$ cat src/rtl/ones_pattern_gen.sv
// Ones-pattern generator: builds an 8-bit word holding a requested number of ones, one bit per cycle.
// Optional ONES_SCATTER_EN rotates each pattern by a per-request rotation counter.
module ones_pattern_gen (
    input  logic       clk,
    input  logic       reset,
    input  logic       req_valid,
    input  logic [3:0] req_count,
    output logic       req_ready,
    output logic [7:0] byte_out,
    output logic       byte_valid,
    input  logic       byte_ready,
    output logic       busy,
    output logic       count_clip
);

    typedef enum logic [1:0] {
        IDLE  = 2'd0,
        BUILD = 2'd1,
        HOLD  = 2'd2
    } state_t;

    state_t     state_q;
    logic [3:0] cnt_q;
    logic [2:0] idx_q;
    logic [7:0] byte_q;
    logic       clip_q;

    logic [3:0] cnt_clip_d;
    logic       over_d;
    logic [2:0] pos_d;
    logic       bit_d;

    assign over_d     = (req_count > 4'd8);
    assign cnt_clip_d = over_d ? 4'd8 : req_count;
    assign bit_d      = ({1'b0, idx_q} < cnt_q);

`ifdef ONES_SCATTER_EN
    logic [2:0] rot_q;
    logic [2:0] rot_cap_q;

    // Position wraps naturally in 3 bits, giving the rotate-left by the captured offset.
    assign pos_d = idx_q + rot_cap_q;
`else
    assign pos_d = idx_q;
`endif

    always_ff @(posedge clk or posedge reset) begin
        if (reset) begin
            state_q   <= IDLE;
            cnt_q     <= 4'd0;
            idx_q     <= 3'd0;
            byte_q    <= 8'd0;
            clip_q    <= 1'b0;
`ifdef ONES_SCATTER_EN
            rot_q     <= 3'd0;
            rot_cap_q <= 3'd0;
`endif
        end else begin
            clip_q <= 1'b0;
            case (state_q)
                IDLE: begin
                    if (req_valid) begin
                        cnt_q   <= cnt_clip_d;
                        clip_q  <= over_d;
                        byte_q  <= 8'd0;
                        idx_q   <= 3'd0;
                        state_q <= BUILD;
`ifdef ONES_SCATTER_EN
                        rot_cap_q <= rot_q;
                        rot_q     <= rot_q + 3'd1;
`endif
                    end
                end
                BUILD: begin
                    byte_q[pos_d] <= bit_d;
                    idx_q         <= idx_q + 3'd1;
                    if (idx_q == 3'd7) begin
                        state_q <= HOLD;
                    end
                end
                HOLD: begin
                    if (byte_ready) begin
                        state_q <= IDLE;
                    end
                end
                default: begin
                    state_q <= IDLE;
                end
            endcase
        end
    end

    assign req_ready  = (state_q == IDLE);
    assign byte_valid = (state_q == HOLD);
    assign busy       = (state_q != IDLE);
    assign byte_out   = byte_q;
    assign count_clip = clip_q;

endmodule
$ cat config.mk
export PLATFORM = asap7
export DESIGN_NAME = ones_pattern_gen
export DESIGN_NICKNAME = d
export VERILOG_FILES = /design/src/rtl/ones_pattern_gen.sv
export SDC_FILE = /design/constraint.sdc
export NUM_CORES = 1
export LEC_CHECK = 0
export BUFFER_PORTS_ARGS = -buffer_cell BUFx2_ASAP7_75t_R
export CAP_MARGIN = 10
export CORE_UTILIZATION = 60
export CORNER = WC
export CTS_BUF_LIST = BUFx4_ASAP7_75t_R BUFx8_ASAP7_75t_R
export DETAILED_ROUTE_END_ITERATION = 8
export MAX_ROUTING_LAYER = M5
export PLACE_DENSITY = 0.85
export SKIP_CTS_REPAIR_TIMING = 1
export SLEW_MARGIN = 10
export SYNTH_ARGS = -nofsm -noshare
export SYNTH_HDL_FRONTEND = slang
export SYNTH_SLANG_ARGS = --single-unit
$ cat constraint.sdc
# times in ps, capacitances in fF
create_clock -name clk -period 955 [get_ports clk]
set_input_delay 47.75 -clock clk [delete_from_list [all_inputs] [get_ports clk]]
set_output_delay 47.75 -clock clk [all_outputs]
set_load 1 [all_outputs]
==> results of run 1 <==
routing by layer:
layer	vias to the layer above	share of wire [%]	global-route usage, %
M7	-	0	-
M5	0	4.5	3.10
M4	16	8.7	1.94
M3	68	51	14.2
M6	0	0	-
M1	411	-	-
M2	599	35	14.9
worst min-delay path, stage by stage:
cell and delay (ps):
BUFx2 19, INVx1 9, AO32x1 37
where the power goes:
group | internal, mW | switching (mW)
combinational | 0.0267 | 0.0245
sequential | 0.0278 | 0.00934
clock | 0.00444 | 0.00486
total | 0.0589 | 0.0387
synth_stat cells (all sizes together):
cell type,count
INV,21
DFFASRHQN,18
AND3,10
BUF,9
NAND2,9
AND2,7
AO21,7
AO32,7
OA21,7
OAI21,4
NOR2,2
OR3,2
OR4,2
OR5,2
AO211,1
OAI22,1
OR2,1
TIEHI,1
per-stage QoR:
| step | utilization [%] | worst slack [ps] | hold slack, ps | instances |
|---|---|---|---|---|
| floorplan | - | 635 | 48.4 | 128 |
| global placement | 72.0 | 597 | 79.9 | 174 |
| detailed placement | 72.0 | 588 | 81.0 | 174 |
| CTS | 73.2 | 584 | -0.290 | 177 |
| global route | 73.6 | 573 | 15.2 | 178 |
| finish | 73.6 | 581 | 16.7 | 178 |
cell type report:
type | instances | area, sq um | share of cell area [%]
inverter | 21 | 0.948 | 5.34
sequential | 18 | 6.82 | 38.4
multi-input combinational | 62 | 6.39 | 36.0
timing repair buffer | 20 | 1.46 | 8.21
tap | 36 | 1.05 | 5.91
tie | 18 | 0.787 | 4.43
clock buffer | 3 | 0.306 | 1.72
cell usage in the layout, fill, tap and decap left out, types with 4 or more instances in the layout:
| cell type | n |
|---|---|
| BUFx2 | 20 |
| INVx1 | 19 |
| DFFASRHQNx1 | 18 |
| TIEHIx1 | 18 |
| AND3x1 | 8 |
| NAND2x1 | 8 |
| OA21x2 | 7 |
| AO21x1 | 7 |
| AO32x1 | 7 |
| AND2x2 | 6 |
| OAI21x1 | 4 |
sequential cells by signal, indices dropped and copies added (netlist names):
name	cells
byte_out	8
cnt_q	4
idx_q	3
state_q	2
count_clip	1
final timing paths:
kind / endpoint / slack (ps) / cells after the start
max in group asynchronous: cnt_q[2] / 881 / 2
max reg2reg: byte_out[4] / 582 / 4
min reg2reg: byte_out[7] / 100 / 2
max: byte_valid / 581 / 3
min: state_q[1] / 17 / 3
min in group asynchronous: byte_out[3] / 31 / 2
cells by family (layout without fill, tap and decap cells):
kind of cell / after synthesis / count (layout) / synth area share, %
AND/OR/NAND/NOR: 35 / 35 / 22.5
buffers and inverters: 30 / 44 / 12.2
AO/OA/AOI/OAI: 27 / 27 / 19.8
other: 1 / 18 / 0.290
flip-flops: 18 / 18 / 45.2
==> results.md, run 1 <==
- CTS tree: built
- DP HPWL: 201 microns
- RSZ-0062 raised after global routing: no
- Yosys top cell by area: DFFASRHQNx1
- Tmin final: 374 ps
- Max incr delay on CP: 125 ps
- M4 routed WL: 23 microns
- Routed Antenna Nets: 0
- Cell Area, Placed: 17.4 sq um
- CTS buffer count: 3
- Root buffer cell: BUFx4
- Routed vias/inst: 6.15
- Slowest cell on crit path: DFFASRHQNx1
- ANT cells: 0
- Worst setup EP type: output pin
- M2 wire length: 93 microns
- Static leakage: 156 nW
- 1st-pass router iterations: 2
- Synthesis-to-finish area growth: 17.7%
- Core footprint: 24.1 sq um
- Status: complete, no violations
- Nets: 152
- Via count: 1,094
- Startpoint Class: register
- Clock transition at path regs: 29 ps
- Synth Instances: 111
- Largest delay share family, worst path: flip-flops
- Post-Syn Area: 15.1 sq um
- VDD IR-drop max: 2190 uV
- Yosys reg bits: 18
- M3 routed WL: 135 microns
- Power Density: 5510 mW/mm^2
- Total Neg Setup Slack: 0 ps
- Clock Sinks: 18
- Total power: 0.0978 mW
- Endpoints failing hold: 0
- Count of final max-slew check failures: 0
- Final wirelength: 265 microns
- Share of cells above drive strength 1: 31.0%
- DIE AREA: 49.2 sq um
- DRC viols: 0
- Crit Path Class: reg2out
- Total gr overflow: 0
- Initial core utilization: 62.5%
- Crit path cell chain: INVx1 > AND2x2 > BUFx2
- Post-synth cell types: 25
- Latest clock arrival within the worst-skew pair: 72 ps
- Worst Setup SP: state_q[1]
- Synth top area cells: DFFASRHQNx1, INVx1, AO32x1
- Reg2reg start: state_q[0]
- # rows: 18
- Clock Path Buffers: 2
- Height of the die: 7.02 microns
- Tightest Pin Transition: 225 ps
- Max Clk Rate: 2680 MHz
- Overall die width: 7.02 microns
- Ys Warns: 1
- WL per Instance: 1.49 microns
- Max cap viols: 0
- Hold Crit Class: in2reg
- Vias in the first global route: 1,014
- GRT Overall Usage: 9.09%
- Final Setup Violations: 0
- Largest net degree at the start of global routing: 19
- Synth Area per Inst: 0.136 sq um
- I/O pin cnt: 20
- Worst Path Arrival: 326 ps
- Final Wtd Congestion: 0.512
- # fillers: 138
- Final instance area: 17.8 sq um
- Final worst-path cycle share: 39.1%
- Slew HR: 29.6%
- Top-area cell type share of the netlist area: 45.2%
- Global-route wire length before repair: 439 microns
- Critical path peak fanout: 7
- Initial detailed-routing violation count: 4
- CP Buf/Inv Count: 2
- # H-tree levels: 1
- Setup Skew: 3.84 ps
- I/O Buffers: 19
- Worst Path Required: 907 ps
- Seq/Total Area, Yosys: 45.2%
- Hold path startpoint: byte_ready
Note: power is estimated with default switching activity, not from simulation.
==> run 2: changes to the inputs <==
Settings changed: CORE_UTILIZATION 60 to 52, PLACE_DENSITY 0.85 to 0.79.
Clock period 955 ps to 318 ps, I/O delays scaled along.
==> run 2 against run 1 <==
  * The run now ends with setup timing unresolved
  * Worst hold slack worse by 16 ps
  * Register-to-register slack got worse by 580 ps
  * Sequential share of layout area down 3.5 points
  * Non-clock buffer count is 16 higher
  * Via count is 5.3% higher
  * Largest power group unchanged
==> results.md, run 2 (synthesized netlist as in run 1, its figures left out) <==
- Status: complete, but fails checks
- Failing checks: setup timing
- Combinational share of power: 57.9% (+5.4 points)
- Total gr overflow: 0 (unchanged)
- Worst setup EP type: register
- Clock transition at path regs: 32 ps (+3 ps)
- Tmin final: 321 ps
- VDD IR-drop max: 8600 uV (+290%)
- DRC viols: 0 (unchanged)
- DP HPWL: 206 microns (+2.2%)
- M4 routed WL: 30 microns (+30%)
- Synthesis-to-finish area growth: 29.5%
- Crit Path Class: reg2reg
- Hold_ws: 0.977 ps (-15.7 ps)
- Largest net degree at the start of global routing: 19 (unchanged)
- Startpoint Class: register
- Max reg flops: 8 (unchanged)
- Root buffer cell: BUFx4
- Max cap viols: 0 (unchanged)
- # H-tree levels: 1 (unchanged)
- Vias in the first global route: 1,026 (+1.2%)
- Setup slack after layout: -2.68 ps (-584 ps)
- Seq pwr share: 30.4% (-7.6 points)
- Switching pwr: 0.125 mW (+220%)
- Max Used Layer: M5
- Clock Sinks: 18 (unchanged)
- GRT Overall Usage: 8.75% (-0.34 points)
- Clock Power Share: 11.7% (+2.2 points)
- Cell Area, Placed: 18.2 sq um (+4.6%)
- Final instance area: 19.5 sq um (+10%)
- Height of the die: 7.39 microns (+5.3%)
- Routed vias/inst: 5.85 (-4.9%)
- CTS buffer count: 3 (unchanged)
- Initial core utilization: 55.0% (-7.5 points)
- Max Clk Rate: 3120 MHz
- Static leakage: 194 nW (+24%)
- Setup Skew: 3.75 ps (-0.0938 ps)
- Final wirelength: 287 microns (+8.3%)
- Global-route wire length before repair: 446 microns (+1.6%)
- DIE AREA: 54.6 sq um (+11%)
- P_int: 0.203 mW (+250%)
- CTS tree: built
- 1st-pass router iterations: 2 (unchanged)
- Endpoints failing hold: 0 (unchanged)
- Core footprint: 27.4 sq um (+14%)
- RSZ-0062 raised after global routing: yes
- Tightest Pin Transition: 242 ps (+17.2 ps)
- Final worst-path cycle share: 101%
- Worst R2R Path Depth: 4 (unchanged)
- Hold Crit Class: in2async
- Slew HR: 24.2% (-5.4 points)
- Initial detailed-routing violation count: 20 (+16)
- # rows: 19 (+1)
- Routed Antenna Nets: 0 (unchanged)
- Sw Share: 38.0% (-1.6 points)
- Count of final max-slew check failures: 0 (unchanged)
- Commonest non-fill, non-tap cell in the layout: BUFx2
- Clock Path Buffers: 2 (unchanged)
- M3 routed WL: 150 microns (+11%)
- Final Setup Violations: 1 (+1)
- Latest clock arrival within the worst-skew pair: 73 ps (about the same)
- Most frequent cells in the layout: BUFx2, DFFASRHQNx1, TIEHIx1
- Overall die width: 7.39 microns (+5.3%)
- M2 wire length: 97 microns (+4.3%)
- Nets: 168 (+11%)
- WL per Instance: 1.46 microns (-2.1%)
- Worst Path Arrival: 367 ps (+41 ps)
- Final Wtd Congestion: 0.546 (+6.5%)
- Via count: 1,152 (+5.3%)
- ANT cells: 0 (unchanged)
- I/O Buffers: 19 (unchanged)
- Power Density: 16,800 mW/mm^2 (+200%)
- Worst Path Required: 365 ps (-543 ps)
- I/O pin cnt: 20 (unchanged)
- Critical path peak fanout: 7 (unchanged)
- Share of cells above drive strength 1: 39.6% (+8.6 points)
run 2: final cells by class:
class / instances / area [sq um]
timing repair buffer: 36 / 2.97
fill: 140 / 7.89
inverter: 21 / 0.977
tap: 38 / 1.11
tie: 18 / 0.787
clock buffer: 4 / 0.481
multi-input combinational: 62 / 6.39
sequential: 18 / 6.82
run 2: worst paths after layout:
| path | from | slack [ps] | to |
|---|---|---|---|
| setup / recovery | idx_q[0] | -3 | idx_q[2] |
| max in group asynchronous | reset | 270 | byte_out[5] |
| hold / removal | reset | 1 | byte_out[3] |
| setup reg to reg | idx_q[0] | -3 | idx_q[2] |
| min in group clk | req_valid | 3 | idx_q[2] |
| hold reg to reg | byte_out[7] | 101 | byte_out[7] |
run 2: layer usage:
layer,global-route usage [%],vias up
M6,-,0
M7,-,-
M1,-,444
M2,13.5,615
M4,1.76,14
M5,2.85,0
M3,14.6,79
run 2: worst max-delay path, stage by stage (launching register included):
cell	delay [ps]
DFFASRHQNx1	129
BUFx3	50
OR4x1	62
AO21x1	39
OAI21x1	13
run 2: per-stage QoR:
step	cells	TNS, ps	setup slack (ps)	power, mW	utilization [%]
global route	197	-23.4	-9.52	0.339	71.2
CTS	188	-23.6	-14.9	0.317	68.0
detailed placement	184	-2.43	-2.43	0.279	66.3
finish	197	-2.68	-2.68	0.328	71.2
floorplan	128	-2.93	-1.92	0.253	-
global placement	184	0	3.49	0.275	66.3
run 2: power groups by stage:
stage	sequential, mW	combinational [mW]	clock (mW)
CTS	0.0996	0.179	0.0384
floorplan	0.0972	0.156	0
global placement	0.100	0.175	0
finish	0.0998	0.190	0.0384
global route	0.101	0.199	0.0391
detailed placement	0.101	0.178	0
==> run 3: changes to the inputs <==
Settings changed: ABC_AREA set to 1, CTS_CLUSTER_DIAMETER set to 40.
==> run 3 against run 2 <==
  * The flow finishes with violations (hold timing, setup timing)
  * Die area is 2.5% higher
  * Wire length is 5.6% lower
  * Sequential share of layout area is 2.0 points lower
  * Via count is 0.95% higher
  * Clock skew rose by 0.29 ps
  * Global-route usage fell by 1.1 points
  * Highest routed layer unchanged
==> results.md, run 3 <==
- Largest net degree at the start of global routing: 19 (unchanged)
- Max Clk Rate: 3100 MHz (-0.57%)
- 1st-pass router iterations: 2 (unchanged)
- WL per Instance: 1.29 microns (-11%)
- Startpoint Class: register
- Hold Crit Class: in2async
- Worst setup EP type: output pin
- Post-Syn Area: 15.6 sq um (+3.4%)
- I/O pin cnt: 20 (unchanged)
- Via count: 1,163 (+0.95%)
- Setup Skew: 4.04 ps (+0.292 ps)
- Status: complete, but fails checks
- CTS buffer count: 3 (unchanged)
- Total gr overflow: 0 (unchanged)
- Share of cells above drive strength 1: 32.6% (-7.1 points)
- Synthesis-to-finish area growth: 33.0%
- # fillers: 149 (+6.4%)
- Slowest cell on crit path: DFFASRHQNx1
- Seq/Total Area, Yosys: 43.7% (-1.5 points)
- Max incr delay on CP: 120 ps (-9 ps)
- VDD IR-drop max: 7660 uV (-11%)
- Root buffer cell: BUFx4
- Crit path cell chain: NAND2x2 > INVx3 > BUFx3
- RSZ-0062 raised after global routing: yes
- ANT cells: 0 (unchanged)
- Commonest non-fill, non-tap cell in the layout: BUFx2
- Nets: 181 (+7.7%)
- Worst Path Arrival: 307 ps (-61 ps)
- Max cap viols: 0 (unchanged)
- Crit Path Class: reg2out
- Top cells by count, synth: INVx1, DFFASRHQNx1, OAI21x1, NOR2x1, AOI21x1
- Final instance area: 20.7 sq um (+6.2%)
- Static leakage: 197 nW (+1.3%)
- CTS tree: built
- Power Density: 15,900 mW/mm^2 (-5.2%)
- Initial core utilization: 56.3% (+1.3 points)
- Vias in the first global route: 1,013 (-1.3%)
- # rows: 19 (unchanged)
- Main flop type after synthesis: DFFASRHQNx1
- Synth Instances: 113 (+1.8%)
- Tmin final: 323 ps (+1.84 ps)
- Max reg flops: 8 (unchanged)
- Most frequent cells in the layout: BUFx2, INVx1, DFFASRHQNx1, TIEHIx1, OAI21x1
- I/O Buffers: 19 (unchanged)
- Total Neg Setup Slack: -13.5 ps (-10.8 ps)
- Final wirelength: 271 microns (-5.6%)
- Failing checks: hold timing, setup timing
- Yosys top cell by area: DFFASRHQNx1
- DP HPWL: 213 microns (+3.4%)
- Overall die width: 7.48 microns (+1.2%)
- Clock transition at path regs: 31 ps (about the same)
- Slew HR: 27.3% (+3.0 points)
- Initial detailed-routing violation count: 13 (-35%)
- Yosys reg bits: 18 (unchanged)
- # H-tree levels: 1 (unchanged)
- Endpoints failing hold: 1 (+1)
- Top-area cell type share of the netlist area: 43.7% (-1.5 points)
- Pre-CTS setup slack: -8.82 ps (-6.40 ps)
- Synth top area cells: DFFASRHQNx1, OAI21x1, AOI21x1
- Final Wtd Congestion: 0.531 (-2.8%)
- Clock Path Buffers: 2 (unchanged)
- Core footprint: 27.7 sq um (+1.0%)
- DIE AREA: 55.9 sq um (+2.5%)
- Global-route wire length before repair: 428 microns (-4.0%)
- Routed vias/inst: 5.54 (-5.3%)
- Cell Area, Placed: 19.0 sq um (+4.5%)
- Final Setup Violations: 6 (+5)
- Latest clock arrival within the worst-skew pair: 73 ps (about the same)
- Tightest Pin Transition: 233 ps (-9.72 ps)
- GRT Overall Usage: 7.62% (-1.1 points)
- Clock Sinks: 18 (unchanged)
- Ys Warns: 1 (unchanged)
- Setup slack after layout: -4.52 ps (-1.84 ps)
- Routed Antenna Nets: 0 (unchanged)
- Count of final max-slew check failures: 0 (unchanged)
- Critical path peak fanout: 5 (-2)
- DRC viols: 0 (unchanged)
- Ys async rst share: 100% (unchanged)
- Hold_ws: -0.224 ps (-1.20 ps)
- Final worst-path cycle share: 101% (+0.58 points)
- Final core occ: 74.9% (+3.7 points)
- Post-synth cell types: 21 (-16%)
- Worst Path Required: 302 ps (-63 ps)
- Most common cell in the netlist: INVx1
- Height of the die: 7.48 microns (+1.2%)
- Synth Area per Inst: 0.138 sq um (+1.6%)
[run 3: cell count changes in the layout (fill, tap and decap cells not counted), moves of 5 or more]
cell	delta
AOI21x1	+12
NOR2x1	+11
AND3x1	-7
AO32x1	-7
OAI21x1	+10
BUFx2	+5
AND2x2	-6
[run 3: worst paths after layout]
path | startpoint | end | slack (ps) | depth (start not counted)
max in group asynchronous | reset | cnt_q[2] | 274 | 2
max | state_q[0] | req_ready | -5 | 3
min | reset | byte_out[2] | -0.2 | 2
min in group clk | req_count[3] | cnt_q[3] | 6 | 3
min reg2reg | cnt_q[0] | cnt_q[0] | 90 | 1
max reg2reg | state_q[1] | byte_out[1] | -3 | 6
[run 3: critical path: cells and delay by family, from the launching register on]
family | cells | cell delay (ps)
flops | 1 | 120
buf+inv | 2 | 60
simple gates | 1 | 51
[run 3: stage by stage]
| step | instances | hold slack (ps) | power [mW] |
|---|---|---|---|
| 6_report | 210 | -0.224 | 0.330 |
| 5_1_grt | 210 | 5.55 | 0.343 |
| 4_1_cts | 196 | -48.3 | 0.312 |
| 3_5_place_dp | 192 | 33.8 | 0.275 |
| 3_3_place_gp | 192 | 33.9 | 0.271 |
| 2_1_floorplan | 130 | 7.95 | 0.240 |
[run 3: layout make-up]
class | count | area (sq um) | share of cell area, %
Clock buffer | 4 | 0.481 | 2.32
Inverter | 24 | 1.14 | 5.48
Multi-Input combinational cell | 68 | 7.28 | 35.1
Sequential cell | 18 | 6.82 | 32.9
Tap cell | 38 | 1.11 | 5.34
Tie cell | 18 | 0.787 | 3.79
Timing Repair Buffer | 40 | 3.13 | 15.1
[run 3: cells by family after synthesis]
family	count (synthesis)	synth area share, %
AOI/OAI and AO/OA	36	26.2
and+or+nand+nor	32	20.1
buffers and inverters	26	9.72
DFF	18	43.7
other	1	0.280
[run 3: report_power, final]
group | leakage (nW) | internal [mW] | switching [mW] | total (mW)
Sequential | 41.1 | 0.0828 | 0.0220 | 0.105
Clock | 8.25 | 0.0215 | 0.0159 | 0.0375
Combinational | 147 | 0.0818 | 0.106 | 0.188
Total | 197 | 0.186 | 0.144 | 0.330
[run 3: per-layer routing]
| metal | vias up | global-route usage (%) | routed length, microns | share of wire, % |
|---|---|---|---|---|
| M1 | 458 | - | - | - |
| M2 | 624 | 12.4 | 99 | 37 |
| M3 | 67 | 12.3 | 139 | 51 |
| M4 | 14 | 1.59 | 22 | 8.1 |
| M5 | 0 | 2.14 | 9 | 3.3 |
| M6 | 0 | - | 0 | 0 |
| M7 | - | - | 0 | 0 |
